--- config.mk ---
export PLATFORM = ihp-sg13g2
export DESIGN_NAME = ex_hazard_ctrl
export DESIGN_NICKNAME = d
export VERILOG_FILES = /design/src/rtl/ex_hazard_ctrl_pkg.sv /design/src/rtl/ex_hazard_ctrl_fwd_unit.sv /design/src/rtl/ex_hazard_ctrl.sv
export SDC_FILE = /design/constraint.sdc
export NUM_CORES = 1
export LEC_CHECK = 0
export ABC_AREA = 1
export BUFFER_PORTS_ARGS = -buffer_cell sg13g2_buf_2
export CAP_MARGIN = 20
export CORE_UTILIZATION = 45
export CTS_BUF_LIST = sg13g2_buf_4 sg13g2_buf_8
export CTS_CLUSTER_DIAMETER = 120
export DETAILED_ROUTE_END_ITERATION = 6
export PLACE_DENSITY = 0.79
export SETUP_SLACK_MARGIN = 0.02
export SLEW_MARGIN = 20
export SYNTH_ARGS = -nofsm -noshare
export SYNTH_HDL_FRONTEND = slang
export SYNTH_SLANG_ARGS = --single-unit
--- constraint.sdc ---
create_clock -name clk -period 5.7 [get_ports clk]
set_input_delay 0.285 -clock clk [delete_from_list [all_inputs] [get_ports clk]]
set_output_delay 0.285 -clock clk [all_outputs]
set_load 0.01 [all_outputs]
--- src/rtl/ex_hazard_ctrl_pkg.sv ---
`default_nettype none
// ============================================================================
// Module   : ex_hazard_ctrl_pkg
// Purpose  : Shared definitions for the execute-stage hazard controller:
//            forwarding select encodings, sequencing FSM states and the
//            architectural register index width.
// Ports    : none (package)
// Revision : 1.0 - initial release
// ============================================================================
package ex_hazard_ctrl_pkg;

    localparam int REG_IDX_W = 5;

    // ALU operand source selects
    localparam logic [1:0] FWD_REG = 2'b00;  // value read from the register file
    localparam logic [1:0] FWD_WB  = 2'b01;  // value being written back from MEM/WB
    localparam logic [1:0] FWD_MEM = 2'b10;  // ALU result held in EX/MEM

    typedef enum logic [1:0] {
        RUN     = 2'd0,
        MC_BUSY = 2'd1,
        DONE    = 2'd2
    } ex_state_e;

endpackage : ex_hazard_ctrl_pkg
`default_nettype wire

--- src/rtl/ex_hazard_ctrl_fwd_unit.sv ---
`default_nettype none
// ============================================================================
// Module   : ex_hazard_ctrl_fwd_unit
// Purpose  : Combinational operand forwarding selection for the EX stage.
//            The youngest producer (EX/MEM) takes priority over MEM/WB;
//            register x0 is never forwarded.
// Ports    : id_ex_rs1_i/id_ex_rs2_i   - source registers of the EX instruction
//            ex_mem_rd_i/_regwrite_i   - producer in EX/MEM
//            mem_wb_rd_i/_regwrite_i   - producer in MEM/WB
//            forward_a_o/forward_b_o   - operand A/B select
// Revision : 1.0 - initial release
// ============================================================================
module ex_hazard_ctrl_fwd_unit
    import ex_hazard_ctrl_pkg::*;
(
    input  logic [REG_IDX_W-1:0] id_ex_rs1_i,
    input  logic [REG_IDX_W-1:0] id_ex_rs2_i,
    input  logic [REG_IDX_W-1:0] ex_mem_rd_i,
    input  logic                 ex_mem_regwrite_i,
    input  logic [REG_IDX_W-1:0] mem_wb_rd_i,
    input  logic                 mem_wb_regwrite_i,
    output logic [1:0]           forward_a_o,
    output logic [1:0]           forward_b_o
);

    function automatic logic [1:0] fwd_sel(input logic [REG_IDX_W-1:0] rs);
        logic [1:0] sel;
        sel = FWD_REG;
        if (ex_mem_regwrite_i && (ex_mem_rd_i != '0) && (ex_mem_rd_i == rs)) begin
            sel = FWD_MEM;
        end else if (mem_wb_regwrite_i && (mem_wb_rd_i != '0) && (mem_wb_rd_i == rs)) begin
            sel = FWD_WB;
        end
        return sel;
    endfunction

    always_comb begin
        forward_a_o = fwd_sel(id_ex_rs1_i);
        forward_b_o = fwd_sel(id_ex_rs2_i);
    end

endmodule : ex_hazard_ctrl_fwd_unit
`default_nettype wire

--- src/rtl/ex_hazard_ctrl.sv ---
`default_nettype none
// ============================================================================
// Module   : ex_hazard_ctrl
// Purpose  : Execute-stage sequencing controller for the 5-stage RV64 pipe.
//            Operand forwarding, load-use bubbles, multi-cycle EX holds,
//            taken-branch flushes and stall/flush performance counters.
// Ports    : clk, rst                       - clock, async active-high reset
//            id_*_i                         - ID-stage source registers
//            id_ex_*_i, ex_mc_start_i       - EX-stage instruction info
//            ex_mem_*_i, mem_wb_*_i         - downstream producers
//            mem_branch_taken_i             - branch resolved taken in MEM
//            pc_write_o .. ex_mem_flush_o   - pipeline enables / clears
//            forward_a_o, forward_b_o       - ALU operand selects
//            mc_busy_o                      - multi-cycle op in progress
//            stall_cycles_o, flush_count_o  - saturating perf counters
// Revision : 1.0 - initial release
// ============================================================================
module ex_hazard_ctrl
    import ex_hazard_ctrl_pkg::*;
#(
    parameter int MC_LATENCY = 4,
    parameter int CNT_W      = 32
) (
    input  logic                 clk,
    input  logic                 rst,
    input  logic [REG_IDX_W-1:0] id_rs1_i,
    input  logic [REG_IDX_W-1:0] id_rs2_i,
    input  logic                 id_uses_rs2_i,
    input  logic [REG_IDX_W-1:0] id_ex_rs1_i,
    input  logic [REG_IDX_W-1:0] id_ex_rs2_i,
    input  logic [REG_IDX_W-1:0] id_ex_rd_i,
    input  logic                 id_ex_memread_i,
    input  logic                 ex_mc_start_i,
    input  logic [REG_IDX_W-1:0] ex_mem_rd_i,
    input  logic                 ex_mem_regwrite_i,
    input  logic [REG_IDX_W-1:0] mem_wb_rd_i,
    input  logic                 mem_wb_regwrite_i,
    input  logic                 mem_branch_taken_i,
    output logic                 pc_write_o,
    output logic                 pc_sel_branch_o,
    output logic                 if_id_write_o,
    output logic                 if_id_flush_o,
    output logic                 id_ex_write_o,
    output logic                 id_ex_flush_o,
    output logic                 ex_mem_flush_o,
    output logic [1:0]           forward_a_o,
    output logic [1:0]           forward_b_o,
    output logic                 mc_busy_o,
    output logic [CNT_W-1:0]     stall_cycles_o,
    output logic [CNT_W-1:0]     flush_count_o
);

    // Wide enough for the largest legal latency (16)
    localparam int                  MC_CNT_W = 5;
    localparam logic [MC_CNT_W-1:0] MC_LOAD  = MC_CNT_W'(MC_LATENCY - 1);
    localparam logic [MC_CNT_W-1:0] MC_ONE   = MC_CNT_W'(1);

    ex_state_e           state_q, state_d;
    logic [MC_CNT_W-1:0] mc_cnt_q, mc_cnt_d;
    logic [CNT_W-1:0]    stall_cycles_q, flush_count_q;
    logic                load_use;

    ex_hazard_ctrl_fwd_unit u_fwd_unit (
        .id_ex_rs1_i       (id_ex_rs1_i),
        .id_ex_rs2_i       (id_ex_rs2_i),
        .ex_mem_rd_i       (ex_mem_rd_i),
        .ex_mem_regwrite_i (ex_mem_regwrite_i),
        .mem_wb_rd_i       (mem_wb_rd_i),
        .mem_wb_regwrite_i (mem_wb_regwrite_i),
        .forward_a_o       (forward_a_o),
        .forward_b_o       (forward_b_o)
    );

    assign load_use = id_ex_memread_i && (id_ex_rd_i != '0) &&
                      ((id_ex_rd_i == id_rs1_i) ||
                       (id_uses_rs2_i && (id_ex_rd_i == id_rs2_i)));

    always_comb begin
        state_d         = state_q;
        mc_cnt_d        = mc_cnt_q;
        pc_write_o      = 1'b1;
        pc_sel_branch_o = 1'b0;
        if_id_write_o   = 1'b1;
        if_id_flush_o   = 1'b0;
        id_ex_write_o   = 1'b1;
        id_ex_flush_o   = 1'b0;
        ex_mem_flush_o  = 1'b0;

        if (mem_branch_taken_i) begin
            // Taken branch overrides everything and aborts any multi-cycle op
            pc_sel_branch_o = 1'b1;
            if_id_flush_o   = 1'b1;
            id_ex_flush_o   = 1'b1;
            ex_mem_flush_o  = 1'b1;
            state_d         = RUN;
            mc_cnt_d        = '0;
        end else begin
            unique case (state_q)
                RUN: begin
                    if (ex_mc_start_i) begin
                        pc_write_o     = 1'b0;
                        if_id_write_o  = 1'b0;
                        id_ex_write_o  = 1'b0;
                        ex_mem_flush_o = 1'b1;
                        state_d        = MC_BUSY;
                        mc_cnt_d       = MC_LOAD;
                    end else if (load_use) begin
                        pc_write_o    = 1'b0;
                        if_id_write_o = 1'b0;
                        id_ex_flush_o = 1'b1;
                    end
                end
                MC_BUSY: begin
                    mc_cnt_d = mc_cnt_q - MC_ONE;
                    if (mc_cnt_q > MC_ONE) begin
                        pc_write_o     = 1'b0;
                        if_id_write_o  = 1'b0;
                        id_ex_write_o  = 1'b0;
                        ex_mem_flush_o = 1'b1;
                    end else begin
                        // Last occupancy cycle: enables open, result moves on
                        state_d = DONE;
                    end
                end
                DONE: begin
                    // ex_mc_start is deliberately ignored so the op is not restarted
                    state_d = RUN;
                end
                default: begin
                    state_d  = RUN;
                    mc_cnt_d = '0;
                end
            endcase
        end
    end

    always_ff @(posedge clk or posedge rst) begin
        if (rst) begin
            state_q        <= RUN;
            mc_cnt_q       <= '0;
            stall_cycles_q <= '0;
            flush_count_q  <= '0;
        end else begin
            state_q  <= state_d;
            mc_cnt_q <= mc_cnt_d;
            if (!pc_write_o && (stall_cycles_q != '1)) begin
                stall_cycles_q <= stall_cycles_q + 1'b1;
            end
            if (mem_branch_taken_i && (flush_count_q != '1)) begin
                flush_count_q <= flush_count_q + 1'b1;
            end
        end
    end

    assign mc_busy_o      = (state_q == MC_BUSY);
    assign stall_cycles_o = stall_cycles_q;
    assign flush_count_o  = flush_count_q;

endmodule : ex_hazard_ctrl
`default_nettype wire

-- Yosys cells after proc, flatten, opt, wreduce, memory -nomap -nowiden
Index checks and enable logic that the tools add are counted.
- input bits: 43
- bits in registers: 71
- logic and storage cells: 68
- equality and inequality tests: 13
- mux-type cells: 28
- $add $sub $neg: 3
- reduce and logical (&&, ||, !) cells: 19
- magnitude comparators: 1
- operator list (operator ; count):
    adder 32 x 1 -> 32 bit, second input constant ; 2
    != test 32 bit, second input constant ; 2
    equality test 5 bit ; 6
    two-way mux 1 bit ; 16
    one-hot mux 5 bit (3 select lines) ; 1
    nonzero test 5 bit ; 3
    logical AND 1 bit ; 11
    two-way mux 2 bit ; 5
    two-way mux 5 bit ; 2
    != test 3 bit, second input constant ; 2
    one-hot mux 1 bit (2 select lines) ; 3
    greater-than comparator 5 x 1 -> 1 bit, second input constant ; 1
    subtractor 5 x 1 -> 5 bit, second input constant ; 1
    one-hot mux 2 bit (2 select lines) ; 1
    AND reduction 2 bit ; 2
    equality test 2 x 1 -> 1 bit, second input constant ; 1
    equality test 2 bit, second input constant ; 1
    zero test 2 bit ; 1
    != test 2 bit, second input constant ; 1
    zero test 1 bit ; 1
    logical OR 1 bit ; 1

-- Depth between registers and ports, before layout
Gate-level depths: netlist of run 1.
- depth in word-level cells: 10
- mapped depth: 21
- gate-level depth less buffers: 21

-- Modules after synthesis
Synthesis of run 1 repeated with hierarchy kept, for this count alone.
- cell total of the unflattened synthesis: 534
- area total of the unflattened synthesis: 7694.6 um2
- by module, submodules not included (module ; cells an instance ; area an instance (um2) ; times used):
    ex_hazard_ctrl ; 488 ; 7190.2 ; 1
    ex_hazard_ctrl_fwd_unit ; 46 ; 504.4 ; 1

-- Worst setup path before layout of run 1
OpenSTA, ideal clock, no wires.
- kind: reg-to-reg
- start: register stall_cycles_q[0] (netlist: stall_cycles_o[0])
- end: register stall_cycles_q[1] (netlist: stall_cycles_o[1])
- data arrival time: 2.320 ns
- stages on the path, launching flop included: 17
- buffers on the path: 2
- data required time: 5.573 ns
- slack: 3.253 ns
- period minus slack after synthesis: 2.447 ns
- path through: dfrbpq_1 -> nand3_1 -> nor3_2 -> nand4_1 -> nor3_2 -> nand4_1 -> nor3_2 -> nand4_1 -> nor3_2 -> nand4_1 -> nor3_2 -> nand2_2 -> nand2_2 -> buf_16 -> buf_16 -> nand2_1 -> o21ai_1
- cells in the longest elaborated chain, start to end: 2
- ends and longest elaborated chain (what ; RTL line ; source):
    start: declaration ; ex_hazard_ctrl.sv:60 ; logic [CNT_W-1:0] stall_cycles_q, flush_count_q;
    start signal: assignment ; ex_hazard_ctrl.sv:147 ; stall_cycles_q <= stall_cycles_q + 1'b1;
    branches (longest 2 deep; another with adder 32 x 1 -> 32 bit) ; -- ;
Parallel ways; which one is timed is not known.
A chain may end at the register's enable or synchronous reset.

-- Final worst setup path of run 1
- start: register stall_cycles_q[0] (netlist: stall_cycles_o[0])
- end: register stall_cycles_q[12] (netlist: stall_cycles_o[12])
Same word-level chain as after synthesis.

==> run metrics, run 1 <==
Crit. End Element=register; post-synthesis compound-gate area fraction=roughly a tenth; max_cap viols=0; post-synthesis mux area share=0%; Post-CTS Setup Bufs=0; status=finished with violations; iteration-0 DRC count of the detailed router=204; dpl hpwl=12,100 um; CP arrival=3.58 ns; WL final=~15,000 um; failing checks=max-fanout violations; clock root buffer=buf_4; CTS H-Tree Depth=4; tap cells=0; XOR/XNOR Fraction of Synth Area=~15%; Vias/cell=about 5.7; Core Region=between 15,000 and 20,000 sq um; Setup CP Type=register to register; Multi-input gate area=approximately 3500 sq um; max-slew violation count=0; DIE AREA=27,200 sq um; clock buffer depth=2; Final Hold Vio Count=0; FP Rows=34; clk sinks=71; crit path cell chain=nand3_1 -> nor3_2 -> nand4_1 -> nor3_2 -> nand4_1 -> nor3_2 -> nand4_1 -> nor3_2 -> nand4_1 -> nor3_2 -> nand2_2 -> nand2_2 -> buf_1 -> buf_1 -> buf_1 -> nand2_1 -> o21ai_1; remaining antenna violation count=0; setup TNS=0 ns; Clock power frac=between 20% and 30%; Worst Skew=0.00841 ns; Pwr Total=1.24 mW; GRT Total Usage=between 7 and 8%; global-route wire length before repair=~24,000 um; FILL cells=roughly 950; Final period util=59.3%; fin crit period=between 3 and 4 ns; Yosys cell types=27; CP startpoint kind=register; area delta synth->final=18.3%; P_sw=0.243 mW; worst-path fanout max=8; Synth warnings=1; post-cts resize count=0; Critical Path RT=5.90 ns; flops & latches, synth=71; total grt overflow=0; Leak Pwr=approximately 530 nW; n_diodes=0; DRT Pass-1 Iters=4; WP buf/inv=3; Hold Path Class=primary input to register; max_slew headroom=between 80% and 90%; post-synthesis sequential area ratio=a little under half; main combinational cell family by area after synthesis=simple AND/OR/NAND/NOR gates; CTS tree=done; initial antenna violation count=0; die span in x=165 um; per-cell routed wire length=22.8 um; Internal Pwr Total=1.00 mW; combinational power share=a little under an eighth; initial core utilization=45.6%; Syn Nets=543; total number of vias=3,715; hold_buf cts=0; hold_ws=roughly 0.22 ns; Fmax=roughly 0.30 GHz; IO Count=119; CP delay by family, top=simple AND/OR/NAND/NOR gates; Slowest cell on crit path=nand4_1; port bufs=118; vias in the first global route=roughly 3,800; Worst-Skew Late Latency=0.33 ns; synthesized area=between 7000 and 8000 sq um; Mapped Cells=500; total CTS buffers=17; share of cells above drive strength 1=22.2%; Post-Syn Area per Cell=~15 sq um; max incr delay on CP=0.28 ns; placed insts=628; VDD IR max=1.87 mV; # setup viols final=0; Crit path top cell by count=nor3_2; sw frac=19.5%; post-synthesis simple-gate area fraction=between 20% and 30%; overall die height=165 um; fin cells=654; largest net degree at the start of global routing=17; global placement routability congestion=0.515; Seq pwr share=59.8%; max-fanout violation count=1; Reg area=roughly 3500 sq um; CTS clk-pin slew, worst paths=0.03 ns; Least-Margin Pin Slew=approximately 0.35 ns; unrepaired setup endpoints after global routing=no; Pwr Density=138 nW/um^2; DRC Markers=0; fin nets=690
[cell type report]
class / count / area share (%)
Multi-Input combinational cell: 349 / 38.5
Clock inverter: 9 / 0.545
Sequential cell: 71 / 38.7
Timing Repair Buffer: 145 / 14.1
Inverter: 63 / 3.81
Clock buffer: 17 / 4.36
[logic make-up after synthesis]
logic type,Yosys count
compound gates,79
buf+inv,80
flops,71
xor+xnor,76
simple gates,194
[power groups by stage]
| stage | Sequential (mW) | Combinational, mW | Clock [mW] |
|---|---|---|---|
| floorplan | 0.753 | 0.0937 | 0 |
| global placement | 0.748 | 0.140 | 0 |
| detailed placement | 0.751 | 0.146 | 0 |
| CTS | 0.744 | 0.147 | 0.363 |
| global route | 0.748 | 0.161 | 0.386 |
| finish | 0.744 | 0.145 | 0.355 |
[layout by cell type (no fill, tap or decap), drive strengths merged]
master	synthesis	routed
nor3	19	19
nor4	5	5
a221oi	1	1
nand4	15	15
a22oi	1	1
buf	17	162
and3	1	1
nand3	17	17
or4	1	1
nor2b	3	3
xor2	18	18
nand2b	5	5
nor2	35	35
and2	1	1
inv	63	72
o21ai	65	65
nand3b	1	1
nand2	91	91
a21oi	12	12
dfrbpq	71	71
xnor2	58	58
[path summary, 6_finish.rpt]
| check | end | from | cells after the start | slack (ns) |
|---|---|---|---|---|
| worst max-delay path | stall_cycles_o[12] | stall_cycles_o[0] | 17 | 2.32 |
| worst min-delay path | flush_count_o[27] | mem_branch_taken_i | 3 | 0.22 |
| worst max register to register | stall_cycles_o[12] | stall_cycles_o[0] | 17 | 2.32 |
| worst min register to register | mc_cnt_q[4] | mc_cnt_q[4] | 2 | 0.30 |
| max in group asynchronous | mc_cnt_q[3] | rst | 6 | 4.53 |
| min in group asynchronous | stall_cycles_o[24] | rst | 2 | 0.23 |
[cells in the mapped netlist (all sizes together)]
master	number	area (sq um)
nor2	35	265
nand3b	1	12.7
and2	1	9.07
nand2b	5	45.4
buf	17	316
xnor2	58	842
nor4	5	54.4
or4	1	14.5
dfrbpq	71	3480
and3	1	12.7
nand2	91	668
a221oi	1	14.5
xor2	18	261
a22oi	1	10.8
a21oi	12	109
nor2b	3	27.2
nand4	15	163
nor3	19	209
o21ai	65	590
inv	63	343
nand3	17	154
[through the flow]
stage	utilization [%]	setup slack, ns	cell area (sq um)
3_5_place_dp	51.3	2.36	8550
6_report	54.0	2.32	8990
3_3_place_gp	51.3	2.49	8550
5_1_grt	54.0	1.82	8990
4_1_cts	54.0	2.33	8990
2_1_floorplan	-	3.25	7600
[routing by layer]
layer	vias up	part of all wire (%)	GRT usage (%)	wire [um]
Metal5	-	0.040	0	6
Metal4	2	2.4	0	353
Metal3	85	41	11.3	6130
Metal2	1659	57	20.4	8440
Metal1	1969	-	-	-
[tightest hold or removal path, cell delays in order]
cell and delay [ns]:
buf_2 0.10, a21oi_1 0.09, nor2_1 0.04
[registers in the layout, summed over array words and instances, names as in the netlist]
| register | cells |
|---|---|
| flush_count_o | 32 |
| state_q | 2 |
| stall_cycles_o | 32 |
| mc_cnt_q | 5 |
No activity file was read; power rests on OpenSTA's default activity.
==> run 2: changes to the inputs <==
==> constraint.sdc (replaced) <==
create_clock -name clk -period 3.25 [get_ports clk]
set_input_delay 0.1625 -clock clk [delete_from_list [all_inputs] [get_ports clk]]
set_output_delay 0.1625 -clock clk [all_outputs]
set_load 0.01 [all_outputs]
==> run 2 against run 1 <==
Against the previous run:
- routed wire length is 7.3% higher
- non-clock buffer count up 46
- global-route usage barely moved
- final cell count is 7.0% higher
- sequential share of layout area is 1.6 points lower
- sequential power increased by 76%
- sequential cell count unchanged
- combinational power up 81%
- the flow finishes with violations (max-fanout violations, negative setup slack)
- total power grew 77%
==> run metrics, run 2 (synthesis results as in run 1) <==
remaining antenna violation count=0 (unchanged); Crit. End Element=register; max_cap viols=0 (unchanged); DRT Pass-1 Iters=4 (unchanged); Core Region=16,700 sq um (unchanged); CTS tree=done; IO Count=119 (unchanged); Critical Path RT=3.46 ns (-2.44 ns); total number of vias=3,906 (+5.1%); failing checks=max-fanout violations, negative setup slack; global placement routability congestion=0.518 (+0.45%); global-route wire length before repair=23,700 um (-0.57%); area delta synth->final=23.6%; overall die height=165 um (unchanged); design area=9390 sq um (+4.5%); initial core utilization=45.6% (unchanged); area post-placement=8650 sq um (+1.1%); status=finished with violations; Worst Skew=0.00475 ns (-0.00366 ns); CP startpoint kind=register; total CTS buffers=17 (unchanged); max incr delay on CP=0.24 ns (-0.04 ns); n_diodes=0 (unchanged); Least-Margin Pin Slew=0.320 ns (-0.0257 ns); Pwr Density=235 nW/um^2 (+70%); clock root buffer=buf_4; CTS clk-pin slew, worst paths=0.03 ns (about the same); total grt overflow=0 (unchanged); Final Hold Vio Count=0 (unchanged); fin crit period=3.25 ns (-0.126 ns); WL final=16,000 um (+7.3%); Hold Path Origin=mem_branch_taken_i; Vias/cell=5.58 (-1.8%); Slowest cell on crit path=dfrbpq_1; VDD IR max=3.74 mV (+100%); CTS H-Tree Depth=4 (unchanged); CP startpoint=stall_cycles_o[1]; port bufs=118 (unchanged); R2R Setup Slk=-0.003 ns (-2.32 ns); RR Startpoint=stall_cycles_o[1]; max-slew violation count=0 (unchanged); final worst setup slack=-0.00324 ns (-2.32 ns); Worst-Skew Late Latency=0.33 ns (about the same); dpl hpwl=12,300 um (+2.1%); GRT Total Usage=7.69% (+0.030 points); fin nets=736 (+6.7%); clock buffer depth=2 (unchanged); Place WS=-0.00625 ns (-2.37 ns); Hold Path Class=primary input to register; DIE AREA=27,200 sq um (unchanged); worst-path fanout max=5 (-3); # setup viols final=1 (+1); vias in the first global route=3,689 (-1.7%); die span in x=165 um (unchanged); Final period util=100% (+41 points); max-fanout violation count=1 (unchanged); Setup CP Type=register to register; hold_buf cts=0 (unchanged); clk sinks=71 (unchanged); DRC Markers=0 (unchanged); Leak Pwr=509 nW (-3.4%); tap cells=0 (unchanged); share of cells above drive strength 1=22.4% (+0.26 points); FP Rows=34 (unchanged); CP arrival=3.46 ns (-0.12 ns); per-cell routed wire length=22.9 um (+0.29%); max_slew headroom=87.2% (+1.0 points); largest net degree at the start of global routing=17 (unchanged); most frequent cells in the layout=buf_2 (123), nand2_1 (87), inv_1 (72); hold_ws=0.110 ns (-0.105 ns); initial antenna violation count=0 (unchanged); fin cells=700 (+7.0%); Crit path top cell by count=buf_1; Fmax=0.307 GHz (+3.9%); placed insts=637 (+1.4%); most common cell after layout, fill and taps aside=buf_2; iteration-0 DRC count of the detailed router=229 (+12%)
==> run 2: cell count changes in the layout (fill, tap and decap cells not counted), sizes merged <==
cell	delta
buf	+46
==> run 2: final cells by class <==
| class | count | area (sq um) |
|---|---|---|
| fill | 902 | 7260 |
| sequential | 71 | 3480 |
| timing repair buffer | 191 | 1640 |
| clock inverter | 9 | 49.0 |
| clock buffer | 17 | 392 |
| multi-input combinational | 349 | 3490 |
| inverter | 63 | 343 |
==> run 2: worst paths after layout <==
path,endpoint,depth (start not counted)
max in group asynchronous,flush_count_o[6],6
setup reg to reg,stall_cycles_o[15],34
hold reg to reg,mc_cnt_q[4],2
setup / recovery,stall_cycles_o[15],34
hold / removal,flush_count_o[27],3
min in group asynchronous,stall_cycles_o[0],2
==> run 2: layer usage <==
| metal | vias up | track usage [%] | wire [um] |
|---|---|---|---|
| Metal5 | - | 0 | 0 |
| Metal2 | 1741 | 21.2 | 9300 |
| Metal1 | 2060 | - | - |
| Metal3 | 105 | 10.7 | 6240 |
| Metal4 | 0 | 0 | 495 |
==> run 2: metrics by stage <==
| stage | power, mW | util, % | TNS [ns] |
|---|---|---|---|
| 2_1_floorplan | 1.49 | - | 0 |
| 3_3_place_gp | 1.56 | 51.8 | 0 |
| 3_5_place_dp | 1.58 | 51.9 | -0.00986 |
| 4_1_cts | 2.21 | 54.6 | 0 |
| 5_1_grt | 2.29 | 56.4 | -0.350 |
| 6_report | 2.21 | 56.4 | -0.00324 |
==> run 2: where the power goes <==
group / switching [mW] / internal (mW)
Clock: 0.255 / 0.379
Sequential: 0.0460 / 1.26
Combinational: 0.141 / 0.122
Total: 0.443 / 1.76
==> run 2: worst max-delay path: cells and delay by family (launching register included) <==
kind | cells | cell delay [ns]
compound gates | 1 | 0.07
xor+xnor | 1 | 0.12
buf+inv | 26 | 1.87
flops | 1 | 0.24
simple gates | 6 | 0.81
==> run 2: timing repair <==
action | CTS | global route
gates resized for setup | 1 | 7
cloned | 0 | 0
setup buffers | 0 | 37
endpoints found under the setup margin | 4 | 41
pin swaps | 0 | 9
==> run 3: changes to the inputs <==
--- a/config.mk
+++ b/config.mk
@@ -13,6 +13,7 @@
 export CTS_CLUSTER_DIAMETER = 120
 export DETAILED_ROUTE_END_ITERATION = 6
 export PLACE_DENSITY = 0.79
+export REMOVE_ABC_BUFFERS = 1
 export SETUP_SLACK_MARGIN = 0.02
 export SLEW_MARGIN = 20
 export SYNTH_ARGS = -nofsm -noshare
==> run 3 against run 2 <==
Against the previous run:
- the run ends with max-fanout violations unresolved
- combinational power is essentially flat
- cell area shrank 3.7%
- routed wire length shrank 4.4%
- sequential cell count is the same
- clock power shrank 0.9%
- sequential share of layout area grew 1.4 points
- worst hold slack lost 0.015 ns
- critical path type unchanged
- critical endpoint is now stall_cycles_o[10]
- largest power group unchanged
==> run metrics, run 3 (synthesis results as in run 1) <==
Final Hold Vio Count=0 (unchanged); initial core utilization=45.6% (unchanged); global placement routability congestion=0.622 (+20%); Crit. End Element=register; design area=9050 sq um (-3.7%); IO Count=119 (unchanged); fin nets=695 (-5.6%); max_cap viols=0 (unchanged); CTS clk-pin slew, worst paths=0.03 ns (about the same); FP Rows=34 (unchanged); DRC Markers=0 (unchanged); clock root buffer=buf_4; most frequent cells in the layout=buf_2 (123), nand2_1 (89), inv_1 (72); die span in x=165 um (unchanged); total number of vias=3,715 (-4.9%); Final period util=93.5% (-6.6 points); clock buffer depth=2 (unchanged); port bufs=118 (unchanged); # setup viols final=0 (-1); max_slew headroom=87.6% (+0.37 points); Pwr Total=2.20 mW (-0.46%); area post-placement=8560 sq um (-0.99%); DIE AREA=27,200 sq um (unchanged); share of cells above drive strength 1=22.9% (+0.48 points); global-route wire length before repair=24,500 um (+3.3%); area delta synth->final=19.1%; WL final=15,300 um (-4.4%); worst-path fanout max=8 (+3); Vias/cell=5.64 (+1.0%); DRT Pass-1 Iters=4 (unchanged); initial antenna violation count=0 (unchanged); hold_buf cts=0 (unchanged); per-cell routed wire length=23.3 um (+1.6%); Core Region=16,700 sq um (unchanged); max-slew violation count=0 (unchanged); total CTS buffers=17 (unchanged); n_diodes=0 (unchanged); Hold Path Class=primary input to register; CTS H-Tree Depth=4 (unchanged); Leak Pwr=523 nW (+2.9%); Critical Path RT=3.46 ns (about the same); tap cells=0 (unchanged); max-fanout violation count=1 (unchanged); VDD IR max=7.63 mV (+100%); Worst Skew=0.00683 ns (+0.00208 ns); most common cell after layout, fill and taps aside=buf_2; remaining antenna violation count=0 (unchanged); overall die height=165 um (unchanged); vias in the first global route=3,752 (+1.7%); clk sinks=71 (unchanged); status=finished with violations; Fmax=0.329 GHz (+7.1%); Least-Margin Pin Slew=0.311 ns (-0.00937 ns); R2R Setup Slk=0.21 ns (+0.22 ns); total grt overflow=0 (unchanged); CP startpoint kind=register; failing checks=max-fanout violations; largest net degree at the start of global routing=17 (unchanged); CP arrival=3.25 ns (-0.21 ns); fin crit period=3.04 ns (-0.215 ns); dpl hpwl=12,200 um (-0.60%); Pwr Density=243 nW/um^2 (+3.4%); iteration-0 DRC count of the detailed router=173 (-24%); GRT Total Usage=7.85% (+0.16 points); Worst-Skew Late Latency=0.34 ns (about the same); Setup CP Type=register to register; setup TNS=0 ns (+0.00324 ns); CTS tree=done
run 3: cell count changes in the layout (fill, tap and decap cells not counted), sizes merged:
cell  previous run  this run
buf            208       167
run 3: final cells by class:
cell class | count | area [sq um]
fill | 941 | 7610
sequential | 71 | 3480
multi-input combinational | 349 | 3470
timing repair buffer | 150 | 1310
clock buffer | 17 | 392
inverter | 63 | 343
clock inverter | 9 | 49.0
run 3: timing repair:
| item | in CTS | in global routing |
|---|---|---|
| resized for setup | 0 | 1 |
| endpoints found under the hold margin | 0 | 0 |
| setup buffers | 0 | 4 |
| setup endpoints to repair | 0 | 31 |
run 3: layer usage:
layer   vias to the layer above  global-route usage, %  routed length [um]
Metal1                     1977                      -                   -
Metal2                     1657                   21.1                8570
Metal3                       81                   11.3                6320
Metal4                        0                 0.0846                 437
Metal5                        -                      0                   0
run 3: path summary, 6_finish.rpt:
| path | from | to | depth (start not counted) |
|---|---|---|---|
| worst min-delay path | mem_branch_taken_i | flush_count_o[27] | 3 |
| min in group asynchronous | rst | stall_cycles_o[15] | 2 |
| max in group asynchronous | rst | flush_count_o[6] | 5 |
| worst min register to register | flush_count_o[6] | flush_count_o[6] | 2 |
| worst max-delay path | stall_cycles_o[0] | stall_cycles_o[10] | 18 |
| worst max register to register | stall_cycles_o[0] | stall_cycles_o[10] | 18 |
run 3: worst max-delay path, cell delays in order, from the launching register on:
cell,delay (ns)
dfrbpq_1,0.24
nand3_1,0.24
nor3_2,0.18
nand4_1,0.23
nor3_2,0.16
nand4_1,0.27
nor3_2,0.17
nand4_1,0.15
buf_2,0.12
nor3_2,0.13
nand4_1,0.15
buf_2,0.12
nor3_2,0.15
nand2_2,0.08
nand2_2,0.07
buf_2,0.13
buf_1,0.17
nand2_1,0.09
o21ai_1,0.05
run 3: metrics by stage:
step	std cells	utilization [%]	hold slack (ns)	setup slack [ns]
global route	659	54.3	0.0798	-0.0332
finish	659	54.3	0.0948	0.212
global placement	629	51.4	0.283	0.401
CTS	655	54.1	0.0814	0.182
detailed placement	629	51.4	0.285	0.198
floorplan	483	-	0.268	0.597
run 3: report_power, final:
part,switching [mW],internal (mW),total (mW)
Combinational,0.143,0.117,0.260
Sequential,0.0455,1.26,1.31
Clock,0.250,0.379,0.629
Total,0.438,1.76,2.20
